<file path="config.mk">
export PLATFORM = ihp-sg13g2
export DESIGN_NAME = reg_operand_fetch_flat
export DESIGN_NICKNAME = d
export VERILOG_FILES = /design/src/rtl/reg_operand_fetch_pkg.sv /design/src/rtl/reg_operand_fetch_if.sv /design/src/rtl/reg_operand_fetch_scoreboard.sv /design/src/rtl/reg_operand_fetch.sv /design/src/flat_wrapper.sv
export SDC_FILE = /design/constraint.sdc
export NUM_CORES = 1
export LEC_CHECK = 0
export BUFFER_PORTS_ARGS = -buffer_cell sg13g2_buf_4
export CORE_ASPECT_RATIO = 1.5
export CORE_MARGIN = 20
export CORE_UTILIZATION = 48
export CTS_CLUSTER_SIZE = 5
export DETAILED_ROUTE_END_ITERATION = 8
export PLACE_DENSITY = 0.85
export SLEW_MARGIN = 20
export SYNTH_ARGS = -nofsm -noshare
export SYNTH_HDL_FRONTEND = slang
export SYNTH_SLANG_ARGS = --single-unit
</file>
<file path="constraint.sdc">
create_clock -name clk -period 1.2 [get_ports clk]
set_input_delay 0.06 -clock clk [delete_from_list [all_inputs] [get_ports clk]]
set_output_delay 0.06 -clock clk [all_outputs]
set_load 0.01 [all_outputs]
</file>
<file path="src/rtl/reg_operand_fetch_pkg.sv">
// Shared definitions for the register operand fetch stage.
// Holds the default widths used by the stage, its interface and the scoreboard,
// plus the read-strobe completion helper.
package reg_operand_fetch_pkg;

    localparam int unsigned DefWidth      = 32;
    localparam int unsigned DefRegAddrLen = 5;
    localparam int unsigned DefNumRegs    = 32;

    // A read completes once every enabled port has strobed; disabled ports never block.
    function automatic logic strobes_ok(input logic use_a, input logic use_b,
                                        input logic st_a, input logic st_b);
        return (!use_a || st_a) && (!use_b || st_b);
    endfunction

endpackage

</file>
<file path="src/rtl/reg_operand_fetch_if.sv">
// Bundle of the operand fetch stage's bus signals.
//   request  : in_valid/in_ready, in_ra/in_rb/in_use_a/in_use_b, in_rd/in_wr
//   response : out_valid/out_ready, out_a/out_b, out_rd/out_wr
//   regfile  : ra/rb/r_en_A/r_en_B out, dataA/dataB/st_A/st_B in
//   writeback: wb_valid/wb_rd
// slave is the fetch stage's view; master is the surrounding pipeline's view.
interface reg_operand_fetch_if #(
    parameter int unsigned WIDTH        = reg_operand_fetch_pkg::DefWidth,
    parameter int unsigned REG_ADDR_LEN = reg_operand_fetch_pkg::DefRegAddrLen
);
    logic                    in_valid;
    logic                    in_ready;
    logic [REG_ADDR_LEN-1:0] in_ra;
    logic [REG_ADDR_LEN-1:0] in_rb;
    logic                    in_use_a;
    logic                    in_use_b;
    logic [REG_ADDR_LEN-1:0] in_rd;
    logic                    in_wr;
    logic                    out_valid;
    logic                    out_ready;
    logic [WIDTH-1:0]        out_a;
    logic [WIDTH-1:0]        out_b;
    logic [REG_ADDR_LEN-1:0] out_rd;
    logic                    out_wr;
    logic [REG_ADDR_LEN-1:0] ra;
    logic [REG_ADDR_LEN-1:0] rb;
    logic                    r_en_A;
    logic                    r_en_B;
    logic [WIDTH-1:0]        dataA;
    logic [WIDTH-1:0]        dataB;
    logic                    st_A;
    logic                    st_B;
    logic                    wb_valid;
    logic [REG_ADDR_LEN-1:0] wb_rd;

    modport slave (
        input  in_valid, in_ra, in_rb, in_use_a, in_use_b, in_rd, in_wr,
        output in_ready,
        input  out_ready,
        output out_valid, out_a, out_b, out_rd, out_wr,
        output ra, rb, r_en_A, r_en_B,
        input  dataA, dataB, st_A, st_B,
        input  wb_valid, wb_rd
    );

    modport master (
        output in_valid, in_ra, in_rb, in_use_a, in_use_b, in_rd, in_wr,
        input  in_ready,
        output out_ready,
        input  out_valid, out_a, out_b, out_rd, out_wr,
        input  ra, rb, r_en_A, r_en_B,
        output dataA, dataB, st_A, st_B,
        output wb_valid, wb_rd
    );

endinterface

</file>
<file path="src/rtl/reg_operand_fetch_scoreboard.sv">
// Busy-register scoreboard for the operand fetch stage.
//   set_i/set_idx_i : mark a register as having a write in flight
//   clr_i/clr_idx_i : writeback retired that register
//   q*_idx_i        : three query ports (source A, source B, destination)
// A set and a clear of the same index in one cycle leave the bit set.
// Register 0 is never busy.
module reg_scoreboard #(
    parameter int unsigned REG_ADDR_LEN = reg_operand_fetch_pkg::DefRegAddrLen,
    parameter int unsigned NUM_REGS     = reg_operand_fetch_pkg::DefNumRegs
) (
    input  logic                    clk,
    input  logic                    rst_n,
    input  logic                    set_i,
    input  logic [REG_ADDR_LEN-1:0] set_idx_i,
    input  logic                    clr_i,
    input  logic [REG_ADDR_LEN-1:0] clr_idx_i,
    input  logic [REG_ADDR_LEN-1:0] qa_idx_i,
    input  logic [REG_ADDR_LEN-1:0] qb_idx_i,
    input  logic [REG_ADDR_LEN-1:0] qd_idx_i,
    output logic                    busy_a_o,
    output logic                    busy_b_o,
    output logic                    busy_d_o
);

    logic [NUM_REGS-1:0] busy_q, busy_d;

    always_comb begin
        busy_d = busy_q;
        if (clr_i) busy_d[clr_idx_i] = 1'b0;
        // Applied after the clear so a same-cycle set wins.
        if (set_i) busy_d[set_idx_i] = 1'b1;
        busy_d[0] = 1'b0;
    end

    always_ff @(posedge clk or negedge rst_n) begin
        if (!rst_n) begin
            busy_q <= '0;
        end else begin
            busy_q <= busy_d;
        end
    end

    assign busy_a_o = busy_q[qa_idx_i];
    assign busy_b_o = busy_q[qb_idx_i];
    assign busy_d_o = busy_q[qd_idx_i];

endmodule

</file>
<file path="src/rtl/reg_operand_fetch.sv">
// Register operand fetch stage.
// Accepts one decoded instruction, waits until none of the registers it reads
// or writes has a write in flight, reads the register file and presents the
// operands until the consumer takes them.
//   clk, rst_n : clock and asynchronous active-low reset
//   bus        : request, response, register file and writeback signals
module reg_operand_fetch import reg_operand_fetch_pkg::*; #(
    parameter int unsigned WIDTH        = DefWidth,
    parameter int unsigned REG_ADDR_LEN = DefRegAddrLen,
    parameter int unsigned NUM_REGS     = DefNumRegs
) (
    input logic                clk,
    input logic                rst_n,
    reg_operand_fetch_if.slave bus
);

    localparam logic [1:0] StIdle  = 2'd0;
    localparam logic [1:0] StCheck = 2'd1;
    localparam logic [1:0] StRead  = 2'd2;
    localparam logic [1:0] StHold  = 2'd3;

    logic [1:0]              state_q, state_d;
    logic [REG_ADDR_LEN-1:0] ra_q, rb_q, rd_q;
    logic                    use_a_q, use_b_q, wr_q;
    logic [WIDTH-1:0]        out_a_q, out_b_q;

    logic accept, fetch_done, hazard;
    logic busy_a, busy_b, busy_d;

    assign accept     = (state_q == StIdle) && bus.in_valid;
    assign fetch_done = (state_q == StRead) && strobes_ok(use_a_q, use_b_q, bus.st_A, bus.st_B);
    // Uses registered busy bits, so a same-cycle writeback only helps next cycle.
    assign hazard     = (use_a_q && busy_a) || (use_b_q && busy_b) || (wr_q && busy_d);

    reg_scoreboard #(
        .REG_ADDR_LEN (REG_ADDR_LEN),
        .NUM_REGS     (NUM_REGS)
    ) u_sb (
        .clk       (clk),
        .rst_n     (rst_n),
        .set_i     (fetch_done && wr_q && (rd_q != '0)),
        .set_idx_i (rd_q),
        .clr_i     (bus.wb_valid && (bus.wb_rd != '0)),
        .clr_idx_i (bus.wb_rd),
        .qa_idx_i  (ra_q),
        .qb_idx_i  (rb_q),
        .qd_idx_i  (rd_q),
        .busy_a_o  (busy_a),
        .busy_b_o  (busy_b),
        .busy_d_o  (busy_d)
    );

    always_comb begin
        state_d = state_q;
        case (state_q)
            StIdle:  if (bus.in_valid)  state_d = StCheck;
            StCheck: if (!hazard)       state_d = StRead;
            StRead:  if (fetch_done)    state_d = StHold;
            StHold:  if (bus.out_ready) state_d = StIdle;
            default:                    state_d = StIdle;
        endcase
    end

    always_ff @(posedge clk or negedge rst_n) begin
        if (!rst_n) begin
            state_q <= StIdle;
            ra_q    <= '0;
            rb_q    <= '0;
            rd_q    <= '0;
            use_a_q <= 1'b0;
            use_b_q <= 1'b0;
            wr_q    <= 1'b0;
            out_a_q <= '0;
            out_b_q <= '0;
        end else begin
            state_q <= state_d;
            if (accept) begin
                ra_q    <= bus.in_ra;
                rb_q    <= bus.in_rb;
                rd_q    <= bus.in_rd;
                use_a_q <= bus.in_use_a;
                use_b_q <= bus.in_use_b;
                wr_q    <= bus.in_wr;
            end
            if (fetch_done) begin
                out_a_q <= use_a_q ? bus.dataA : '0;
                out_b_q <= use_b_q ? bus.dataB : '0;
            end
        end
    end

    assign bus.in_ready  = (state_q == StIdle);
    assign bus.out_valid = (state_q == StHold);
    assign bus.out_a     = out_a_q;
    assign bus.out_b     = out_b_q;
    assign bus.out_rd    = rd_q;
    assign bus.out_wr    = wr_q;
    assign bus.ra        = ra_q;
    assign bus.rb        = rb_q;
    assign bus.r_en_A    = (state_q == StRead) && use_a_q;
    assign bus.r_en_B    = (state_q == StRead) && use_b_q;

endmodule

</file>
<file path="src/flat_wrapper.sv">
// flat-port wrapper written by rule: the top's interface ports become plain ports
module reg_operand_fetch_flat import reg_operand_fetch_pkg::*;
#(
    parameter int unsigned WIDTH        = DefWidth,
    parameter int unsigned REG_ADDR_LEN = DefRegAddrLen,
    parameter int unsigned NUM_REGS     = DefNumRegs
)
  (clk, rst_n, bus_in_valid, bus_in_ra, bus_in_rb, bus_in_use_a, bus_in_use_b, bus_in_rd, bus_in_wr, bus_in_ready, bus_out_ready, bus_out_valid, bus_out_a, bus_out_b, bus_out_rd, bus_out_wr, bus_ra, bus_rb, bus_r_en_A, bus_r_en_B, bus_dataA, bus_dataB, bus_st_A, bus_st_B, bus_wb_valid, bus_wb_rd);
  reg_operand_fetch_if #(.WIDTH(WIDTH), .REG_ADDR_LEN(REG_ADDR_LEN)) bus_i ();
  input logic clk;
  input logic rst_n;
  input wire logic [$bits(bus_i.in_valid)-1:0] bus_in_valid;
  input wire logic [$bits(bus_i.in_ra)-1:0] bus_in_ra;
  input wire logic [$bits(bus_i.in_rb)-1:0] bus_in_rb;
  input wire logic [$bits(bus_i.in_use_a)-1:0] bus_in_use_a;
  input wire logic [$bits(bus_i.in_use_b)-1:0] bus_in_use_b;
  input wire logic [$bits(bus_i.in_rd)-1:0] bus_in_rd;
  input wire logic [$bits(bus_i.in_wr)-1:0] bus_in_wr;
  output wire logic [$bits(bus_i.in_ready)-1:0] bus_in_ready;
  input wire logic [$bits(bus_i.out_ready)-1:0] bus_out_ready;
  output wire logic [$bits(bus_i.out_valid)-1:0] bus_out_valid;
  output wire logic [$bits(bus_i.out_a)-1:0] bus_out_a;
  output wire logic [$bits(bus_i.out_b)-1:0] bus_out_b;
  output wire logic [$bits(bus_i.out_rd)-1:0] bus_out_rd;
  output wire logic [$bits(bus_i.out_wr)-1:0] bus_out_wr;
  output wire logic [$bits(bus_i.ra)-1:0] bus_ra;
  output wire logic [$bits(bus_i.rb)-1:0] bus_rb;
  output wire logic [$bits(bus_i.r_en_A)-1:0] bus_r_en_A;
  output wire logic [$bits(bus_i.r_en_B)-1:0] bus_r_en_B;
  input wire logic [$bits(bus_i.dataA)-1:0] bus_dataA;
  input wire logic [$bits(bus_i.dataB)-1:0] bus_dataB;
  input wire logic [$bits(bus_i.st_A)-1:0] bus_st_A;
  input wire logic [$bits(bus_i.st_B)-1:0] bus_st_B;
  input wire logic [$bits(bus_i.wb_valid)-1:0] bus_wb_valid;
  input wire logic [$bits(bus_i.wb_rd)-1:0] bus_wb_rd;
  assign bus_i.in_valid = bus_in_valid;
  assign bus_i.in_ra = bus_in_ra;
  assign bus_i.in_rb = bus_in_rb;
  assign bus_i.in_use_a = bus_in_use_a;
  assign bus_i.in_use_b = bus_in_use_b;
  assign bus_i.in_rd = bus_in_rd;
  assign bus_i.in_wr = bus_in_wr;
  assign bus_in_ready = bus_i.in_ready;
  assign bus_i.out_ready = bus_out_ready;
  assign bus_out_valid = bus_i.out_valid;
  assign bus_out_a = bus_i.out_a;
  assign bus_out_b = bus_i.out_b;
  assign bus_out_rd = bus_i.out_rd;
  assign bus_out_wr = bus_i.out_wr;
  assign bus_ra = bus_i.ra;
  assign bus_rb = bus_i.rb;
  assign bus_r_en_A = bus_i.r_en_A;
  assign bus_r_en_B = bus_i.r_en_B;
  assign bus_i.dataA = bus_dataA;
  assign bus_i.dataB = bus_dataB;
  assign bus_i.st_A = bus_st_A;
  assign bus_i.st_B = bus_st_B;
  assign bus_i.wb_valid = bus_wb_valid;
  assign bus_i.wb_rd = bus_wb_rd;
  reg_operand_fetch #(.WIDTH(WIDTH), .REG_ADDR_LEN(REG_ADDR_LEN), .NUM_REGS(NUM_REGS)) u_core (.clk(clk), .rst_n(rst_n), .bus(bus_i));
endmodule
</file>
==> run_results.csv, run 1 <==
group,metric,value,unit
final_layout,nNetsFinal,1043,
sta,timing.hold.ws,0.0184,ns
setup_path,path_cells,"nor2b_2 -> nand3_1 -> buf_4 -> nor3_2 -> buf_2 -> nand2_2 -> buf_2 -> o21ai_1",
setup_path,cp.depth,8,
final_layout,seq_area,5650,um^2
final_layout,fin_cells,960,
sta,period_share,103,%
floorplanning,core,21400,um^2
sta,rsz0062_at_grt,"true",
placed_design,placed_cells,802,
setup_path,arrival,1.45,ns
final_layout,fillCellCount,710,
sta,setup_ws,-0.0305,ns
sta,clock_skew,0.00846,ns
global_route,antenna_found_initial,0,
logic_synthesis,syn_area_per_cell,18.3,um^2
sta,timing.fmax,813,MHz
global_route,grt_overflow,0,
setup_path,path_buf_inv,3,
floorplanning,die_h,221,um
placed_design,dp_hpwl,22900,um
logic_synthesis,synth_top_area_share,53.7,%
floorplanning,ios,178,
final_layout,drive_gt1_share,29.7,%
cts,h-tree-depth,5,
sta,drv_fanout,1,
power_and_ir_drop,p_leak,0.509,uW
routing,via_per_inst,7.09,
cts,cts_buffers,49,
global_route,track_usage,13.5,%
power_and_ir_drop,power_frac_seq,40.0,%
setup_path,slowest_delay,0.18,ns
placed_design,port-buffer-count,177,
floorplanning,start_util,49.0,%
sta,maxSlewViolCount,0,
final_layout,multi_input_area,3940,um^2
global_route,grt_max_degree,17,
placed_design,place_congestion,0.607,
sta,setup-tns-final,-0.111,ns
routing,drt_pre_antenna_iters,5,
floorplanning,die-area,35500,um^2
power_and_ir_drop,vdd_drop_max,0.0303,V
power_and_ir_drop,internal_power,14800,uW
logic_synthesis,syn-num-nets,668,
global_route,grt_pass1_wl,52100,um
setup_path,path_class,"register to register",
sta,tightest_slew,0.299,ns
final_layout,final_cell_mix,"buf_4 (182), o21ai_1 (129), dfrbpq_1 (108), inv_1 (83), dlygate4sd3_1 (83)",
setup_path,r2r_cells,8,
routing,postRouteAntennaNets,0,
routing,drt_iter0_markers,696,
logic_synthesis,syn_area,10500,um^2
final_layout,insertedDiodeCount,0,
routing,num_vias,6806,
logic_synthesis,yosysSeqAreaShare,53.7,%
logic_synthesis,synth_cells,574,
sta,maxSlewHeadroom,88.1,%
hold_path,min_path_cells,4,
sta,hold_violations,0,
setup_path,cp_top_family,"simple AND/OR/NAND/NOR gates",
power_and_ir_drop,swShare,28.7,%
power_and_ir_drop,power.density,1250,nW/um^2
floorplanning,row_count,47,
setup_path,setup.worst_path.start_class,"register",
setup_path,cp-startpoint,"u_core.state_q[1]",
logic_synthesis,ys_seq_elements,115,
routing,drc,0,
cts,clk_pin_slew_worst_paths,0.02,ns
setup_path,critPathCaptureType,"register",
logic_synthesis,yosysUniqueCellTypes,29,
setup_path,cp_common_cell,"buf_2",
cts,cts_tree,"built",
logic_synthesis,synth_warnings,1,
setup_path,cp_slowest_cell,"dfrbpq_2",
setup_path,path_max_fanout,4,
power_and_ir_drop,switchingPower,5950,uW
status,violations,"fanout limit, setup timing",
power_and_ir_drop,pwr-share-clk,27.4,%
final_layout,syn_to_final_growth,57.8,%
floorplanning,die_x,161,um
routing,wl_per_cell,39.1,um
setup_path,rr_startpoint,"u_core.state_q[1]",
setup_path,cp_data_required_time,1.42,ns
cts,clk_path_buf_depth,3,
logic_synthesis,synth_area_leaders,"dfrbpq_1 (54%), o21ai_1 (11%), nand3_1 (7.1%), mux4_1 (6.5%), mux2_1 (5.0%)",
sta,finalCriticalPeriod,1.23,ns
job,drv_cap,0,
routing,drt-total-wl,37500,um
status,status,"finished, violations left",
logic_synthesis,synth_top_area_cell,"dfrbpq_1",
hold_path,worstHoldPathType,"input port to register",
cts,clk_latency,0.37,ns
placed_design,pre_cts_slack,-0.0695,ns
power_and_ir_drop,pwr-share-comb,32.6,%
cts,numClockSinks,115,
final_layout,final_common_cell,"buf_4",
cts,cts-root-buf,"buf_8",
sta,finalSetupViolCount,6,
hold_path,min_from,"bus_out_ready",
logic_synthesis,ys.flop_type,"dfrbpq_1",
global_route,grt_pass1_vias,6256,
floorplanning,taps,0,
[worst register-to-register path: stages, from the launching register on]
cell and delay (ns):
dfrbpq_2 0.18, nor2b_2 0.13, nand3_1 0.11, buf_4 0.11
nor3_2 0.14, buf_2 0.13, nand2_2 0.09, buf_2 0.12
o21ai_1 0.09
[final timing paths]
kind,end,slack [ns]
worst max-delay path,u_core.u_sb.busy_q[10],-0.03
worst min-delay path,u_core.state_q[1],0.02
worst max register to register,u_core.u_sb.busy_q[10],-0.03
worst min register to register,u_core.bus.out_a[11],0.30
max in group asynchronous,u_core.bus.out_a[29],0.38
min in group asynchronous,u_core.use_b_q,0.30
[power by group through the flow]
stage / Clock (uW) / Sequential [uW] / Combinational, uW
6_report: 5680 / 8300 / 6770
5_1_grt: 5870 / 8370 / 7160
4_1_cts: 5560 / 8170 / 6350
3_5_place_dp: 0 / 8150 / 5950
3_3_place_gp: 0 / 8100 / 5730
2_1_floorplan: 0 / 7870 / 3530
[layer usage]
layer	vias up	wire length, um	global-route usage [%]
Metal5	-	142	0
Metal4	36	4510	2.37
Metal3	619	14700	18.0
Metal2	3276	18200	36.3
Metal1	2875	-	-
[cells in the mapped netlist (10+ instances only)]
| library cell | instances |
|---|---|
| buf_1 | 10 |
| buf_2 | 19 |
| buf_4 | 13 |
| dfrbpq_1 | 115 |
| inv_1 | 70 |
| mux2_1 | 29 |
| mux4_1 | 18 |
| nand2_1 | 15 |
| nand3_1 | 82 |
| nor2_1 | 10 |
| nor2b_1 | 13 |
| o21ai_1 | 129 |
[registers in the layout, indices dropped and copies added, names as in the netlist]
name and flops:
u_core.bus.out_a 32, u_core.bus.out_b 32, u_core.u_sb.busy_q 31, u_core.bus.out_rd 5
u_core.bus.ra 5, u_core.bus.rb 5, u_core.state_q 2, u_core.bus.out_wr 1
u_core.use_a_q 1, u_core.use_b_q 1
[per-stage QoR]
| stage | area [um^2] | utilization (%) | total power, uW |
|---|---|---|---|
| 2_1_floorplan | 10500 | - | 11400 |
| 3_3_place_gp | 13400 | 62.7 | 13800 |
| 3_5_place_dp | 13400 | 62.7 | 14100 |
| 4_1_cts | 16400 | 76.8 | 20100 |
| 5_1_grt | 16600 | 77.3 | 21400 |
| 6_report | 16600 | 77.3 | 20700 |
[cell families after synthesis]
logic type / share of synthesized area, %
DFF: 53.7
AOI/OAI and AO/OA: 12.1
and+or+nand+nor: 13.7
muxes: 11.6
buffers and inverters: 8.89
[area by class of cell]
class / count / area share (%)
clock inverter: 13 / 0.428
timing repair buffer: 371 / 30.3
sequential: 115 / 34.1
inverter: 70 / 2.30
multi-input combinational: 342 / 23.8
clock buffer: 49 / 9.09
[repair_timing]
| item | in CTS | in global routing |
|---|---|---|
| cloned | 0 | 0 |
| setup endpoints to repair | 23 | 39 |
| hold buffers | 83 | 0 |
| gates resized for setup | 19 | 14 |
| hold endpoints to repair | 83 | 0 |
| pin swaps | 6 | 10 |
| setup buffers | 4 | 10 |
(Power assumes the default switching activity.)
==> run 2: changes to the inputs <==
==> constraint.sdc (replaced) <==
create_clock -name clk -period 1.1 [get_ports clk]
set_input_delay 0.22 -clock clk [delete_from_list [all_inputs] [get_ports clk]]
set_output_delay 0.22 -clock clk [all_outputs]
set_load 0.01 [all_outputs]
==> run 2 against run 1 <==
  * The flow still finishes with violations (fanout limit, setup timing)
  * Critical path type unchanged
  * Combinational power increased by 16%
  * Register-to-register slack got worse by 0.09 ns
  * Die area unchanged
  * Final cell count decreased by 5.0%
  * Worst setup slack got worse by 0.085 ns
  * Critical path depth decreased by 3
  * Critical endpoint is now u_core.state_q[1]
==> run_results.csv, run 2 (same netlist as run 1, synthesis figures left out) <==
group,metric,value,unit
status,status,"finished, violations left",
status,violations,"fanout limit, setup timing",
sta,tightest_slew,0.332,ns
setup_path,path_buf_inv,0,
setup_path,r2r_cells,5,
global_route,grt_pass1_wl,46900,um
cts,clk_pin_slew_worst_paths,0.02,ns
final_layout,fillCellCount,763,
cts,h-tree-depth,5,
sta,drv_fanout,1,
sta,maxSlewViolCount,0,
final_layout,final_cell_mix,"buf_4 (189), o21ai_1 (129), dfrbpq_1 (105), inv_1 (83), buf_1 (83)",
global_route,grt_overflow,0,
cts,cts_buffers,49,
global_route,grt_max_degree,17,
final_layout,stdcell_area,15800,um^2
power_and_ir_drop,power.density,1450,nW/um^2
sta,hold_violations,0,
routing,metal4_length,2570,um
setup_path,cp.depth,5,
cts,cts_tree,"built",
global_route,grt_pass1_vias,5856,
final_layout,insertedDiodeCount,0,
floorplanning,start_util,49.0,%
cts,numClockSinks,115,
placed_design,dp_hpwl,22700,um
setup_path,path_class,"register to register",
sta,setup-tns-final,-2.39,ns
hold_path,worstHoldPathType,"input port to register",
setup_path,slowest_delay,0.26,ns
routing,wl_per_cell,35.9,um
setup_path,path_cells,"mux4_1 -> mux4_1 -> nand3_1 -> nand4_1 -> a221oi_1",
power_and_ir_drop,vdd_drop_max,0.0214,V
floorplanning,row_count,47,
sta,finalSetupViolCount,49,
final_layout,multi_input_area,3970,um^2
sta,timing.hold.ws,0.0241,ns
routing,drt_pre_antenna_iters,5,
sta,maxSlewHeadroom,86.8,%
job,drv_cap,0,
routing,postRouteAntennaNets,0,
placed_design,pre_cts_slack,-0.144,ns
routing,drt-total-wl,32700,um
routing,via_per_inst,6.66,
sta,setup_ws,-0.116,ns
global_route,track_usage,12.0,%
setup_path,path_max_fanout,5,
sta,finalCriticalPeriod,1.22,ns
final_layout,final_common_cell,"buf_4",
setup_path,setup.worst_path.start_class,"register",
final_layout,nNetsFinal,994,
setup_path,cp_common_cell,"mux4_1",
setup_path,arrival,1.43,ns
setup_path,critPathCaptureType,"register",
floorplanning,die-area,35500,um^2
cts,clk_latency,0.37,ns
floorplanning,taps,0,
floorplanning,die_x,161,um
global_route,antenna_found_initial,0,
routing,drc,0,
sta,period_share,111,%
hold_path,min_path_cells,3,
floorplanning,ios,178,
setup_path,cp_top_family,"multiplexers",
sta,timing.fmax,823,MHz
final_layout,syn_to_final_growth,50.5,%
sta,rsz0062_at_grt,"true",
cts,cts-root-buf,"buf_8",
routing,drt_iter0_markers,504,
final_layout,utilization,73.7,%
setup_path,r2r_setup_slack,-0.12,ns
final_layout,seq_area,5650,um^2
power_and_ir_drop,p_leak,0.542,uW
cts,clk_path_buf_depth,3,
routing,wl_metal2,17100,um
sta,clock_skew,0.00819,ns
floorplanning,core,21400,um^2
placed_design,port-buffer-count,177,
setup_path,cp_slowest_cell,"mux4_1",
placed_design,place_area,13700,um^2
routing,wl_metal3,13100,um
routing,num_vias,6075,
placed_design,place_congestion,0.611,
setup_path,cp_data_required_time,1.32,ns
final_layout,drive_gt1_share,34.4,%
floorplanning,die_h,221,um
==> run 2: worst paths after layout <==
kind | to | start
worst max-delay path | u_core.state_q[1] | u_core.bus.rb[0]
worst min-delay path | u_core.bus.out_b[29] | bus_dataB[29]
worst max register to register | u_core.state_q[1] | u_core.bus.rb[0]
worst min register to register | u_core.bus.out_b[29] | u_core.bus.out_b[29]
max in group asynchronous | u_core.bus.out_b[15] | rst_n
min in group asynchronous | u_core.bus.out_a[14] | rst_n
==> run 2: power breakdown <==
group / switching [uW] / internal [uW]
registers: 1020 / 7880
logic: 3540 / 4340
clock network: 1730 / 4350
total: 6300 / 16600
==> run 2: per-layer routing <==
metal	vias to the layer above	track usage, %	share of wire, %
Metal5	-	0	0.052
Metal4	4	1.23	7.9
Metal3	362	16.3	40
Metal2	2950	32.8	52
Metal1	2759	-	-
==> run 2: final cells by class <==
cell class	count	share of cell area, %
Clock buffer	50	9.58
Sequential cell	115	35.8
Timing Repair Buffer	322	26.6
Multi-Input combinational cell	342	25.1
Inverter	70	2.41
Clock inverter	13	0.448
==> run 2: per-stage QoR <==
step | instances | total power (uW)
2_1_floorplan | 574 | 12600
3_3_place_gp | 833 | 15200
3_5_place_dp | 837 | 15500
4_1_cts | 904 | 22100
5_1_grt | 912 | 23600
6_report | 912 | 22900
==> run 2: what timing repair did <==
item	4_1_cts	5_1_grt
endpoints found under the setup margin	67	81
resized for setup	33	44
pin swaps	14	24
endpoints found under the hold margin	0	0
hold buffers	0	0
setup buffers	4	9
==> run 2: tightest hold or removal path, cell delays in order <==
cell	delay, ns
buf_4	0.06
nand3_1	0.04
o21ai_1	0.04
==> run 3: changes to the inputs <==
Settings changed: MAX_ROUTING_LAYER set to Metal4.
==> run 3 against run 2 <==
  * The run still ends with fanout limit, setup timing unresolved
  * Sequential power about the same
  * Die area stayed put
  * Fmax about the same
  * Non-clock buffer count decreased by 2
  * Combinational power about the same
  * Clock power grew 0.7%
  * Core utilization about the same
  * Final cell count shrank 0.22%
  * Global-route usage up 4.7 points
  * Count of clock-buffer cells in the layout unchanged
  * Sequential cell count stayed put
  * Critical endpoint unchanged
==> run_results.csv, run 3 (same netlist as run 1, synthesis figures left out) <==
group,metric,value,unit
cts,cts_buffers,49,
sta,period_share,111,%
routing,drt-total-wl,33700,um
cts,numClockSinks,115,
sta,timing.hold.ws,0.0226,ns
placed_design,place_congestion,0.770,
global_route,grt_pass1_wl,47100,um
sta,tightest_slew,0.323,ns
floorplanning,taps,0,
routing,wl_per_cell,37.0,um
setup_path,path_max_fanout,5,
cts,h-tree-depth,5,
cts,clk_latency,0.37,ns
cts,cts-root-buf,"buf_8",
hold_path,worstHoldPathType,"input port to register",
final_layout,drive_gt1_share,34.6,%
global_route,grt_overflow,0,
job,drv_cap,0,
sta,finalSetupViolCount,54,
setup_path,cp_data_required_time,1.32,ns
sta,clock_skew,0.00834,ns
floorplanning,start_util,49.0,%
sta,timing.fmax,822,MHz
global_route,antenna_found_initial,0,
cts,hold_buffers,0,
cts,clk_path_buf_depth,3,
global_route,grt_max_degree,17,
sta,setup-tns-final,-2.80,ns
status,status,"finished, violations left",
cts,clk_pin_slew_worst_paths,0.02,ns
final_layout,nNetsFinal,992,
routing,postRouteAntennaNets,0,
final_layout,syn_to_final_growth,50.5,%
power_and_ir_drop,power.density,1450,nW/um^2
sta,hold_violations,0,
final_layout,final_cell_mix,"buf_4 (190), o21ai_1 (129), dfrbpq_1 (105), inv_1 (83), nand3_1 (82)",
floorplanning,die_h,221,um
floorplanning,ios,178,
power_and_ir_drop,p_leak,0.543,uW
floorplanning,row_count,47,
floorplanning,die-area,35500,um^2
placed_design,dp_hpwl,22700,um
sta,maxSlewViolCount,0,
sta,drv_fanout,1,
floorplanning,core,21400,um^2
sta,maxSlewHeadroom,87.1,%
setup_path,critPathCaptureType,"register",
floorplanning,die_x,161,um
sta,rsz0062_at_grt,"true",
routing,via_per_inst,6.79,
routing,drc,0,
setup_path,setup.worst_path.start_class,"register",
global_route,track_usage,16.7,%
final_layout,fillCellCount,766,
final_layout,utilization,73.7,%
power_and_ir_drop,vdd_drop_max,0.0250,V
routing,num_vias,6181,
power_and_ir_drop,totalPowerFinal,22900,uW
status,violations,"fanout limit, setup timing",
cts,cts_tree,"built",
placed_design,port-buffer-count,177,
sta,setup_ws,-0.116,ns
setup_path,arrival,1.44,ns
routing,drt_iter0_markers,627,
final_layout,final_common_cell,"buf_4",
global_route,grt_pass1_vias,5905,
sta,finalCriticalPeriod,1.22,ns
routing,drt_pre_antenna_iters,5,
final_layout,insertedDiodeCount,0,
setup_path,path_class,"register to register",
run 3: final timing paths:
check | startpoint | cells after the start | slack [ns] | end
max | u_core.bus.rb[0] | 5 | -0.12 | u_core.state_q[1]
min | bus_dataB[29] | 3 | 0.02 | u_core.bus.out_b[29]
max in group asynchronous | rst_n | 3 | 0.57 | u_core.bus.out_b[18]
min reg2reg | u_core.bus.out_b[29] | 2 | 0.30 | u_core.bus.out_b[29]
min in group asynchronous | rst_n | 2 | 0.17 | u_core.bus.out_a[14]
max reg2reg | u_core.bus.rb[0] | 5 | -0.12 | u_core.state_q[1]
run 3: layout make-up:
class,count,area (um^2),area share [%]
Inverter,70,381,2.42
Clock buffer,50,1510,9.58
Multi-Input combinational cell,342,3970,25.2
Clock inverter,13,70.8,0.449
Timing Repair Buffer,320,4190,26.6
Sequential cell,115,5650,35.8
run 3: critical path, cell delays in order, from the launching register on:
cell      delay [ns]
dfrbpq_2        0.25
mux4_1          0.26
mux4_1          0.20
nand3_1         0.05
nand4_1         0.13
a221oi_1        0.18
run 3: per-stage QoR:
step           worst slack [ns]  cell area [um^2]  std cells
2_1_floorplan         -0.000431             10600        574
6_report                 -0.116             15800        910
3_5_place_dp             -0.144             13700        837
4_1_cts                  -0.129             15500        904
3_3_place_gp            -0.0628             13700        833
5_1_grt                  -0.181             15800        910
run 3: repair_timing:
| action | CTS | global route |
|---|---|---|
| pin swaps | 14 | 23 |
| setup buffers | 4 | 7 |
| endpoints found under the setup margin | 67 | 81 |
| gates resized for setup | 33 | 44 |
| endpoints found under the hold margin | 0 | 0 |
run 3: power breakdown:
group / internal [uW] / switching (uW)
combinational: 4350 / 3550
sequential: 7880 / 1030
clock: 4350 / 1770
run 3: metal layers:
metal / share of wire [%] / vias to the layer above / wire length, um / global-route usage [%]
Metal5: 0 / - / 0 / -
Metal4: 11 / 0 / 3580 / 1.38
Metal3: 40 / 480 / 13500 / 16.3
Metal2: 49 / 2938 / 16600 / 32.6
Metal1: - / 2763 / - / -
